[src/rtl/tx_dispatch_pkg.sv]
// tx_dispatch_pkg
// Shared definitions for the transmit channel dispatcher:
//   - default sizing constants for the channel FIFOs and the burst length
//   - the dispatcher FSM state encoding
//   - onehot(): channel index to write-strobe decode
package tx_dispatch_pkg;

    localparam int NUM_CH_DEF     = 6;
    localparam int DATA_W_DEF     = 8;
    localparam int USDW_W_DEF     = 8;
    localparam int FIFO_DEPTH_DEF = 256;
    localparam int BURST_LEN_DEF  = 16;

    // Channel index width; the dispatcher supports at most 8 channels.
    localparam int CH_IDX_W = 3;

    typedef enum logic [1:0] {
        ST_IDLE  = 2'd0,
        ST_ARM   = 2'd1,
        ST_BURST = 2'd2,
        ST_DRAIN = 2'd3
    } dispatch_state_e;

    // Decode a channel index to an 8-bit one-hot vector; callers truncate to NUM_CH.
    function automatic logic [7:0] onehot(input logic [CH_IDX_W-1:0] idx);
        onehot = 8'd1 << idx;
    endfunction

endpackage

[src/rtl/tx_channel_dispatch.sv]
// tx_channel_dispatch
// Routes a DMA write stream into one of NUM_CH per-channel TX FIFOs in fixed
// bursts of BURST_LEN words. A burst starts only once the selected FIFO has
// room for the whole burst; the channel is latched per burst.
//
// Ports:
//   clk, reset_n     system clock, asynchronous active-low reset
//   active_channel   requested target channel (values >= NUM_CH are ignored)
//   dma_wr_req       DMA presents a word
//   dma_data         DMA write data
//   dma_ready        dispatcher accepts a word this cycle
//   ch_write_req     one-hot write strobes to the channel FIFOs
//   fifo_data        shared write data bus to all channel FIFOs
//   fifo_usdw        packed used-words, channel k at [k*USDW_W +: USDW_W]
//   fifo_wrfull      per-channel FIFO full flags
//   cur_channel      channel latched for the current or last burst
//   busy             FSM is not in IDLE
//   err_clr          clears the sticky error flags
//   ovf_err          sticky: dma_wr_req seen while dma_ready=0
//   drop_err         sticky: an accepted word was dropped on a full FIFO
//   dbg_state        current FSM state (dispatch_state_e encoding)
//
// Handshake: a word transfers in any cycle where dma_wr_req=1 and dma_ready=1.
// dma_ready is decoded from the FSM state only, never from dma_wr_req. The
// accepted word appears on fifo_data with its ch_write_req strobe exactly one
// cycle later.
//
// BURST_LEN must satisfy 1 <= BURST_LEN <= FIFO_DEPTH-1, and NUM_CH <= 8.
module tx_channel_dispatch
    import tx_dispatch_pkg::*;
#(
    parameter int NUM_CH     = NUM_CH_DEF,
    parameter int DATA_W     = DATA_W_DEF,
    parameter int USDW_W     = USDW_W_DEF,
    parameter int FIFO_DEPTH = FIFO_DEPTH_DEF,
    parameter int BURST_LEN  = BURST_LEN_DEF
) (
    input  logic                       clk,
    input  logic                       reset_n,
    input  logic [CH_IDX_W-1:0]        active_channel,
    input  logic                       dma_wr_req,
    input  logic [DATA_W-1:0]          dma_data,
    output logic                       dma_ready,
    output logic [NUM_CH-1:0]          ch_write_req,
    output logic [DATA_W-1:0]          fifo_data,
    input  logic [NUM_CH*USDW_W-1:0]   fifo_usdw,
    input  logic [NUM_CH-1:0]          fifo_wrfull,
    output logic [CH_IDX_W-1:0]        cur_channel,
    output logic                       busy,
    input  logic                       err_clr,
    output logic                       ovf_err,
    output logic                       drop_err,
    output logic [1:0]                 dbg_state
);

    localparam int CNT_W  = $clog2(BURST_LEN + 1);
    localparam int FREE_W = USDW_W + 1;

    localparam logic [CNT_W-1:0]    LAST_CNT   = CNT_W'(BURST_LEN - 1);
    localparam logic [FREE_W-1:0]   FREE_MAX   = FREE_W'(FIFO_DEPTH - 1);
    localparam logic [FREE_W-1:0]   BURST_FREE = FREE_W'(BURST_LEN);
    localparam logic [CH_IDX_W:0]   NUM_CH_EXT = (CH_IDX_W + 1)'(NUM_CH);

    dispatch_state_e       state;
    dispatch_state_e       state_nxt;
    logic [CNT_W-1:0]      burst_cnt;

    logic                  ch_valid;
    logic [USDW_W-1:0]     sel_usdw;
    logic                  sel_full;
    logic [NUM_CH-1:0]     sel_onehot;
    logic [FREE_W-1:0]     free_words;
    logic                  room_ok;
    logic                  accept;
    logic                  last_word;

    // One bit wider than the channel index so NUM_CH = 8 still compares correctly.
    assign ch_valid = ({1'b0, active_channel} < NUM_CH_EXT);

    // Select the latched channel's used-words and full flag.
    always_comb begin
        sel_usdw = '0;
        sel_full = 1'b0;
        for (int k = 0; k < NUM_CH; k++) begin
            if (cur_channel == CH_IDX_W'(k)) begin
                sel_usdw = fifo_usdw[k*USDW_W +: USDW_W];
                sel_full = fifo_wrfull[k];
            end
        end
    end

    assign sel_onehot = NUM_CH'(onehot(cur_channel));

    // One FIFO slot is held in reserve, so the usable space is DEPTH-1 - used.
    // Computed one bit wider than used-words and never negative for legal used-words.
    assign free_words = FREE_MAX - {1'b0, sel_usdw};
    assign room_ok    = (free_words >= BURST_FREE);

    assign accept    = dma_ready && dma_wr_req;
    assign last_word = accept && (burst_cnt == LAST_CNT);

    // FSM state register
    always_ff @(posedge clk or negedge reset_n) begin
        if (!reset_n) begin
            state <= ST_IDLE;
        end else begin
            state <= state_nxt;
        end
    end

    // FSM next-state logic
    always_comb begin
        state_nxt = state;
        case (state)
            ST_IDLE:  if (ch_valid)  state_nxt = ST_ARM;
            ST_ARM:   if (room_ok)   state_nxt = ST_BURST;
            ST_BURST: if (last_word) state_nxt = ST_DRAIN;
            // One idle cycle lets the FIFO used-words catch up with the last write.
            ST_DRAIN: state_nxt = ST_IDLE;
            default:  state_nxt = ST_IDLE;
        endcase
    end

    // FSM outputs, decoded from state only
    always_comb begin
        dma_ready = (state == ST_BURST);
        busy      = (state != ST_IDLE);
        dbg_state = state;
    end

    // Channel latch, burst counter and registered FIFO-side outputs
    always_ff @(posedge clk or negedge reset_n) begin
        if (!reset_n) begin
            cur_channel  <= '0;
            burst_cnt    <= '0;
            ch_write_req <= '0;
            fifo_data    <= '0;
        end else begin
            if (state == ST_IDLE && ch_valid) begin
                cur_channel <= active_channel;
            end

            if (state == ST_ARM && room_ok) begin
                burst_cnt <= '0;
            end else if (accept) begin
                burst_cnt <= burst_cnt + 1'b1;
            end

            ch_write_req <= '0;
            if (accept) begin
                fifo_data <= dma_data;
                // A full target FIFO swallows the word, but it still counts
                // toward the burst so the DMA side keeps its framing.
                if (!sel_full) begin
                    ch_write_req <= sel_onehot;
                end
            end
        end
    end

    // Sticky error flags; a set condition beats a simultaneous clear.
    always_ff @(posedge clk or negedge reset_n) begin
        if (!reset_n) begin
            ovf_err  <= 1'b0;
            drop_err <= 1'b0;
        end else begin
            if (dma_wr_req && !dma_ready) begin
                ovf_err <= 1'b1;
            end else if (err_clr) begin
                ovf_err <= 1'b0;
            end

            if (accept && sel_full) begin
                drop_err <= 1'b1;
            end else if (err_clr) begin
                drop_err <= 1'b0;
            end
        end
    end

endmodule

[config.mk]
export PLATFORM = asap7
export DESIGN_NAME = tx_channel_dispatch
export DESIGN_NICKNAME = d
export VERILOG_FILES = /design/src/rtl/tx_dispatch_pkg.sv /design/src/rtl/tx_channel_dispatch.sv
export SDC_FILE = /design/constraint.sdc
export NUM_CORES = 1
export LEC_CHECK = 0
export BUFFER_PORTS_ARGS = -buffer_cell BUFx2_ASAP7_75t_R
export CAP_MARGIN = 20
export CELL_PAD_IN_SITES_DETAIL_PLACEMENT = 0
export CELL_PAD_IN_SITES_GLOBAL_PLACEMENT = 1
export CORE_AREA = 1 1 7.8 10.7
export CORNER = BC
export DETAILED_ROUTE_END_ITERATION = 10
export DIE_AREA = 0 0 8.8 11.7
export PLACE_DENSITY = 0.76
export SLEW_MARGIN = 20
export SYNTH_ARGS = -nofsm -noshare
export SYNTH_HDL_FRONTEND = slang
export SYNTH_SLANG_ARGS = --single-unit
[constraint.sdc]
# times in ps, capacitances in fF
create_clock -name clk -period 200 [get_ports clk]
set_input_delay 10 -clock clk [delete_from_list [all_inputs] [get_ports clk]]
set_output_delay 10 -clock clk [all_outputs]
set_load 1 [all_outputs]
==> flow_metrics.py, run 1 <==
metrics = {
    "status": {
        "status": "finished, final reports clean",
    },
    "grt": {
        "grt_max_degree": 27,
        "grt_pass1_vias": 1949,
        "grt_overflow": 0,
        "track_usage_pct": 6.133,
        "grt_pass1_wl_um": 824,
    },
    "yosys": {
        "synth_flop_cell": "DFFASRHQNx1",
        "ys_ff_latch": 26,
        "synth_most_common_cell": "DFFASRHQNx1",
        "synth_top_cell_by_area": "DFFASRHQNx1",
        "ys_warn_count": 1,
        "synth_top_area_share_pct": 46.46,
        "synth_area_leaders": "DFFASRHQNx1, AND2x2, AO21x1",
        "synth_cells": 152,
        "ys_seq_area_share_pct": 46.46,
        "post_synth.cell_area_avg_um2": 0.1396,
        "ys_types": 31,
        "synthTopCellsByCount": "DFFASRHQNx1, INVx1, AND2x2, AO21x1, NAND2x1",
        "async_flop_share_pct": 100.0,
        "synth_area_um2": 21.21,
    },
    "power": {
        "power.density_nw_per_um2": 31010,
        "p_leak_nw": 15.89,
        "peakVddDrop_mv": 6.539,
    },
    "placement": {
        "pre_cts_slack_ps": -3.649,
        "dp.final_hpwl_um": 389.6,
        "gp_congestion": 0.5369,
        "io_buffers": 67,
    },
    "clock_network": {
        "post_cts_resized": 0,
        "numCtsBuffers": 3,
        "cts_tree": "done",
        "clockBufferDepth": 2,
        "clkLatencyLatePin_ps": 38,
        "clock-sinks": 26,
        "clk_pin_slew_worst_paths_ps": 34,
        "root_buffer": "BUFx2",
        "ctsHtreeMaxLevel": 1,
    },
    "critical_path": {
        "path_cells": "BUFx6f, BUFx3, AO31x2, AO221x1, OA211x2, AO21x2, NAND2x1",
        "worstPathRequired_ps": 227,
        "cpMaxStageDelayCell": "DFFASRHQNx1",
        "path_class": "reg -> reg",
        "crit_fanout": 8,
        "cpPeakStageDelay_ps": 47,
        "cp.arrival_ps": 224,
        "start_kind": "flop",
        "cp-end-kind": "flop",
    },
    "finish": {
        "fin_util_pct": 51.47,
        "syn_to_final_growth_pct": 54.78,
        "drive_gt1_share_pct": 54.83,
        "diodes": 0,
        "nNetsFinal": 360,
    },
    "detailed_routing": {
        "first_pass_iters": 3,
        "viasPerCell": 5.019,
        "ant_nets": 0,
        "drc": 0,
        "wl_um": 485,
        "num_vias": 1807,
        "detail_route.wl_per_cell_um": 1.347,
        "drt_iter0_drc": 34,
    },
    "die": {
        "initial_core_util_pct": 33.26,
        "die_h_um": 11.70,
        "die_w_um": 8.800,
        "die-area_um2": 103.0,
        "core_area_um2": 63.79,
        "num_rows": 35,
        "pin_count": 92,
    },
    "timing": {
        "worst_slack_ps": 3.256,
        "clock_skew_ps": 4.426,
        "post-route-period-util_pct": 98.37,
        "worst_pin_slew_ps": 82.03,
        "final_max_slew_viol_count": 0,
        "min_period_ps": 196.7,
        "setup_violations": 0,
        "hold_violations": 0,
        "rsz0062_at_grt": "true",
        "hold_slack_ps": 0.1371,
        "fmax_mhz": 5083,
        "slew_headroom_pct": 74.37,
    },
    "min_path": {
        "hp-class": "in -> async",
    },
    "run": {
        "maxCapViolations": 0,
    },
}
-- what timing repair did --
action / in CTS / in global routing
cloned: 0 / 0
setup buffers: 2 / 3
endpoints found under the setup margin: 5 / 5
pin swaps: 4 / 1
hold buffers: 34 / 0
endpoints found under the hold margin: 45 / 0
-- report_power, final --
part	switching, mW	internal [mW]
logic	0.283	0.348
registers	0.0440	0.259
clock network	0.0600	0.0236
total	0.388	0.631
-- routing by layer --
metal / share of wire (%) / wire length [µm] / track usage, % / up-vias
M4: 11 / 53 / 3.010 / 25
M2: 33 / 159 / 10.82 / 925
M5: 4.9 / 24 / 2.446 / 0
M3: 51 / 248 / 13.57 / 99
M1: - / - / - / 758
M7: 0 / 0 / 0 / -
M6: 0 / 0 / 0 / 0
-- final timing paths --
path	startpoint	to	slack, ps	cells after the start
min	reset_n	dbg_state[1]	0.1	3
min reg2reg	fifo_data[2]	fifo_data[2]	48	2
min in group clk	dma_data[7]	fifo_data[7]	5	4
max reg2reg	cur_channel[0]	dbg_state[1]	3	7
max in group asynchronous	reset_n	ch_write_req[0]	177	3
max	cur_channel[0]	dbg_state[1]	3	7
-- worst max-delay path, delay by kind of cell (launching register included) --
family | cells | cell delay [ps]
buf+inv | 2 | 35
compound gates | 4 | 91
flops | 1 | 47
simple gates | 1 | 11
-- sequential cells by signal, summed over array words and instances (netlist names) --
name          flops
dbg_state         2
ch_write_req      6
fifo_data         8
burst_cnt         5
ovf_err           1
cur_channel       3
drop_err          1
-- metrics by stage --
step	cell area [µm²]	TNS, ps	total power, mW	instances
after CTS	32.57	0	1.010	357
after detailed placement	29.57	-11.89	0.8904	317
final	32.83	0	1.018	360
after global placement	29.57	-8.825	0.8881	317
after global routing	32.83	-5.852	1.062	360
after floorplan	22.31	0	0.7242	177
-- cell families after synthesis --
logic type	count (synthesis)	share of synthesized area [%]
flops	26	46.46
buf+inv	35	9.210
xor+xnor	2	1.512
simple gates	51	23.09
compound gates	37	19.52
other cells	1	0.2062
-- area by class of cell --
type	instances	area [µm²]
fill	381	30.95
sequential	26	9.856
multi-input combinational	90	9.360
timing repair buffer	114	8.675
tap	70	2.041
inverter	30	1.473
tie	26	1.137
clock buffer	3	0.2187
clock inverter	1	0.07290
-- cells in the final DEF (no fill, tap or decap), types with 2 or more instances in the layout --
cell type    count
NAND2x1         10
AO22x1           2
OAI21x1          3
BUFx3           10
AND3x2           3
AO32x1           4
AND3x1           5
AO31x2           2
OR4x1            3
AND2x4           2
INVx3            3
BUFx6f           3
DFFASRHQNx1     26
AO21x1          17
AND4x1           6
OA211x2          2
OA21x2           3
TIEHIx1         26
INVx1           25
INVx2            2
AO221x1          2
AND2x2          19
BUFx2          104
No activity file was read; power rests on OpenSTA's default activity.
==> run 2: changes to the inputs <==
- REMOVE_ABC_BUFFERS: unset -> 1
==> flow_metrics.py, run 2 (same netlist as run 1, synthesis figures left out) <==
metrics = {
    "grt": {
        "grt_max_degree": 27,
        "grt_pass1_vias": 1930,
        "grt_pass1_wl_um": 830,
        "grt_overflow": 0,
        "track_usage_pct": 6.216,
    },
    "finish": {
        "diodes": 0,
        "largest_reg_flops": 8,
        "nNetsFinal": 365,
        "regMostFlops": "fifo_data",
        "syn_to_final_growth_pct": 57.80,
        "final_cell_mix": "BUFx2, DFFASRHQNx1, TIEHIx1, INVx1, AND2x2",
        "drive_gt1_share_pct": 55.59,
        "final_common_cell": "BUFx2",
        "largest_registers": "fifo_data (8), ch_write_req (6), burst_cnt (5)",
    },
    "detailed_routing": {
        "ant_nets": 0,
        "first_pass_iters": 2,
        "highest_layer": "M5",
        "detail_route.wl_per_cell_um": 1.386,
        "wl_um": 506,
        "drc": 0,
        "wl_m3_um": 261,
        "drt_iter0_drc": 41,
        "viasPerCell": 5.189,
        "num_vias": 1894,
        "dr_wl_m4_um": 51,
        "wl_m2_um": 167,
    },
    "timing": {
        "min_period_ps": 202.0,
        "setup_violations": 1,
        "hold_slack_ps": 2.569,
        "rsz0062_at_grt": "true",
        "slew_headroom_pct": 73.42,
        "post-route-period-util_pct": 101.0,
        "worst_pin_slew_ps": 85.06,
        "fin_setup_tns_ps": -1.985,
        "hold_violations": 0,
        "worst_slack_ps": -1.985,
        "final_max_slew_viol_count": 0,
        "fmax_mhz": 4951,
        "clock_skew_ps": 3.020,
    },
    "critical_path": {
        "startpoint": "cur_channel[1]",
        "cpPeakStageDelay_ps": 51,
        "path_cells": "BUFx6f, INVx6, AND3x4, AO221x1, OA211x2, AO21x2, AND3x2",
        "start_kind": "flop",
        "cp-end-kind": "flop",
        "r2r-start": "cur_channel[1]",
        "path_class": "reg -> reg",
        "crit_family": "compound AO/OA/AOI/OAI gates",
        "cp.arrival_ps": 227,
        "reg2reg_depth": 7,
        "cpMaxStageDelayCell": "DFFASRHQNx1",
        "r2r_setup_slack_ps": -2,
        "cp_num_buf_inv": 2,
        "r2r_end": "burst_cnt[1]",
        "worstPathRequired_ps": 225,
        "crit_fanout": 6,
    },
    "clock_network": {
        "clock-sinks": 26,
        "numCtsBuffers": 3,
        "ctsHtreeMaxLevel": 1,
        "clockBufferDepth": 2,
        "clkLatencyLatePin_ps": 37,
        "clk_pin_slew_worst_paths_ps": 32,
        "root_buffer": "BUFx2",
        "cts_tree": "done",
    },
    "placement": {
        "dp.final_hpwl_um": 386.4,
        "io_buffers": 67,
        "pre_cts_slack_ps": 2.755,
        "gp_congestion": 0.5044,
    },
    "die": {
        "die_w_um": 8.800,
        "num_rows": 35,
        "pin_count": 92,
        "core_area_um2": 63.79,
        "initial_core_util_pct": 33.26,
        "die_h_um": 11.70,
        "die-area_um2": 103.0,
    },
    "status": {
        "status": "finished with violations",
        "violations": "negative setup slack",
    },
    "power": {
        "p_total_mw": 1.086,
        "peakVddDrop_mv": 5.268,
        "power.density_nw_per_um2": 32440,
        "p_leak_nw": 16.46,
    },
    "run": {
        "maxCapViolations": 0,
    },
    "min_path": {
        "hp-class": "in -> async",
    },
}
run 2: through the flow:
| stage | instance area (µm²) | instances | utilization (%) |
|---|---|---|---|
| final | 33.48 | 365 | 52.48 |
| after global routing | 33.48 | 365 | 52.48 |
| after CTS | 32.67 | 357 | 51.22 |
| after detailed placement | 29.42 | 316 | 46.13 |
| after global placement | 29.42 | 316 | 46.13 |
| after floorplan | 21.83 | 172 | - |
run 2: power breakdown:
part	internal (mW)	switching, mW
clock network	0.0432	0.0590
logic	0.383	0.299
registers	0.259	0.0429
total	0.685	0.401
run 2: layer usage:
layer | vias to the layer above | global-route usage [%]
M2 | 1009 | 10.71
M6 | 0 | 0
M1 | 768 | -
M4 | 25 | 2.809
M7 | - | 0
M3 | 92 | 13.97
M5 | 0 | 2.736
run 2: what timing repair did:
| action | 4_1_cts | 5_1_grt |
|---|---|---|
| pin swaps | 1 | 8 |
| resized for setup | 1 | 1 |
| setup buffers | 3 | 7 |
| setup endpoints to repair | 4 | 4 |
| hold buffers | 34 | 0 |
| hold endpoints to repair | 45 | 0 |
| cloned | 0 | 1 |
run 2: worst min-delay path: stages:
cell,delay (ps)
BUFx2,10
BUFx2,11
BUFx2,38
run 2: worst max path at each step:
| stage | end | cells past startpoint |
|---|---|---|
| finish | burst_cnt[1] | 7 |
| global route | burst_cnt[1] | 7 |
| global placement | dbg_state[1] | 6 |
| detailed placement | burst_cnt[2] | 7 |
| floorplan | burst_cnt[3] | 6 |
| CTS | burst_cnt[1] | 7 |
run 2: area by class of cell:
cell class,instances,area [µm²]
well taps,70,2.041
inverters,30,1.473
flip-flops and latches,26,9.856
fillers,361,30.31
repair buffers,119,9.156
tie cells,26,1.137
clock buffers,4,0.3937
multi-input cells,90,9.419
==> run 3: changes to the inputs <==
- clock period: 200 -> 218 ps (I/O delays scaled with it)
==> flow_metrics.py, run 3 (same netlist as run 1, synthesis figures left out) <==
metrics = {
    "detailed_routing": {
        "drt_iter0_drc": 22,
        "viasPerCell": 5.151,
        "drc": 0,
        "wl_um": 482,
        "dr_wl_m4_um": 52,
        "wl_m3_um": 238,
        "highest_layer": "M5",
        "detail_route.wl_per_cell_um": 1.373,
        "ant_nets": 0,
        "first_pass_iters": 4,
        "num_vias": 1808,
        "wl_m2_um": 165,
    },
    "critical_path": {
        "cp.arrival_ps": 231,
        "cp_num_buf_inv": 1,
        "cp-end-kind": "flop",
        "cpPeakStageDelay_ps": 60,
        "cpMaxStageDelayCell": "DFFASRHQNx1",
        "path_cells": "INVx3, AND3x4, AO221x1, OA211x2, AO21x2, AND3x2",
        "start_kind": "flop",
        "crit_fanout": 10,
        "crit_family": "compound AO/OA/AOI/OAI gates",
        "path_class": "reg -> reg",
        "worstPathRequired_ps": 244,
    },
    "timing": {
        "hold_violations": 0,
        "fmax_mhz": 4880,
        "fin_setup_tns_ps": 0,
        "rsz0062_at_grt": "false",
        "post-route-period-util_pct": 94.00,
        "slew_headroom_pct": 74.32,
        "final_max_slew_viol_count": 0,
        "clock_skew_ps": 3.375,
        "worst_pin_slew_ps": 82.16,
        "min_period_ps": 204.9,
        "setup_violations": 0,
    },
    "finish": {
        "largest_reg_flops": 8,
        "final_common_cell": "BUFx2",
        "diodes": 0,
        "drive_gt1_share_pct": 53.38,
        "num-fill-cells": 384,
        "syn_to_final_growth_pct": 50.86,
        "nNetsFinal": 351,
        "regMostFlops": "fifo_data",
        "fin_area_um2": 32.00,
        "largest_registers": "fifo_data (8), ch_write_req (6), burst_cnt (5)",
        "final_cell_mix": "BUFx2, DFFASRHQNx1, TIEHIx1, INVx1, AND2x2",
    },
    "min_path": {
        "hp-class": "in -> reg",
    },
    "clock_network": {
        "cts_setup_buffers": 0,
        "root_buffer": "BUFx2",
        "numCtsBuffers": 3,
        "clkLatencyLatePin_ps": 37,
        "clockBufferDepth": 2,
        "cts_hold_buffers": 32,
        "ctsHtreeMaxLevel": 1,
        "clk_pin_slew_worst_paths_ps": 32,
        "post_cts_resized": 0,
        "clock-sinks": 26,
        "cts_tree": "done",
    },
    "grt": {
        "track_usage_pct": 6.131,
        "grt_overflow": 0,
        "grt_pass1_vias": 1917,
        "grt_pass1_wl_um": 815,
        "grt_max_degree": 27,
    },
    "power": {
        "intPower_mw": 0.5571,
        "p_leak_nw": 15.19,
        "p_switching_mw": 0.3445,
        "peakVddDrop_mv": 5.465,
        "clkPwrFrac_pct": 10.3,
        "p_comb_share_pct": 58.1,
        "power.density_nw_per_um2": 28170,
        "swShare_pct": 38.21,
        "power_frac_seq_pct": 31.6,
    },
    "placement": {
        "dpl_cell_area_um2": 29.28,
        "gp_congestion": 0.5007,
        "dp.final_hpwl_um": 384,
        "io_buffers": 67,
    },
    "die": {
        "die_h_um": 11.70,
        "pin_count": 92,
        "num_rows": 35,
        "initial_core_util_pct": 33.26,
        "die_w_um": 8.800,
        "core_area_um2": 63.79,
        "die-area_um2": 103.0,
    },
    "run": {
        "maxCapViolations": 0,
    },
    "status": {
        "status": "finished, final reports clean",
    },
}
run 3: cell count changes in the layout (fill, tap and decap cells not counted), sizes merged:
cell,before,now
BUF,123,109
run 3: layout make-up:
cell class	instances	area [µm²]	share of cell area (%)
Multi-Input combinational cell	90	9.360	29.25
Sequential cell	26	9.856	30.80
Inverter	30	1.473	4.601
Tap cell	70	2.041	6.378
Tie cell	26	1.137	3.554
Clock buffer	4	0.3937	1.230
Timing Repair Buffer	105	7.742	24.19
run 3: power groups by stage:
stage	sequential, mW	combinational [mW]	clock (mW)
2_1_floorplan	0.310	0.333	0
3_3_place_gp	0.290	0.507	0
3_5_place_dp	0.291	0.509	0
4_1_cts	0.286	0.530	0.0949
5_1_grt	0.290	0.552	0.0997
6_report	0.285	0.523	0.0932
run 3: worst register-to-register path, delay by kind of cell, from the launching register on:
kind                   cells  stage delay [ps]
AO/OA/AOI/OAI              3               67
flip-flops                 1               60
AND/OR/NAND/NOR            2               48
buffers and inverters      1               19
run 3: stage by stage:
| stage | power, mW | hold slack (ps) | utilization, % | cells | worst slack, ps |
|---|---|---|---|---|---|
| after floorplan | 0.6432 | -6.004 | - | 172 | 6.273 |
| after global placement | 0.7976 | 26.00 | 45.90 | 315 | 16.30 |
| after detailed placement | 0.7998 | 25.71 | 45.90 | 315 | 15.89 |
| after CTS | 0.9104 | 0.6974 | 50.17 | 351 | 10.41 |
| after global routing | 0.9414 | 0.6123 | 50.17 | 351 | 5.473 |
| final | 0.9017 | 1.860 | 50.17 | 351 | 13.08 |
run 3: per-layer routing:
metal | global-route usage (%) | vias to the layer above
M1 | - | 740
M2 | 10.58 | 951
M3 | 13.54 | 90
M4 | 3.090 | 27
M5 | 2.653 | 0
M6 | 0 | 0
M7 | 0 | -
run 3: path summary, 6_finish.rpt:
kind,start,end,slack (ps),cells past startpoint
worst min-delay path,active_channel[1],cur_channel[2],2,4
max in group asynchronous,reset_n,fifo_data[7],194,3
worst min register to register,fifo_data[1],fifo_data[1],49,2
min in group asynchronous,reset_n,ovf_err,2,3
worst max register to register,cur_channel[0],burst_cnt[3],13,6
worst max-delay path,cur_channel[0],burst_cnt[3],13,6
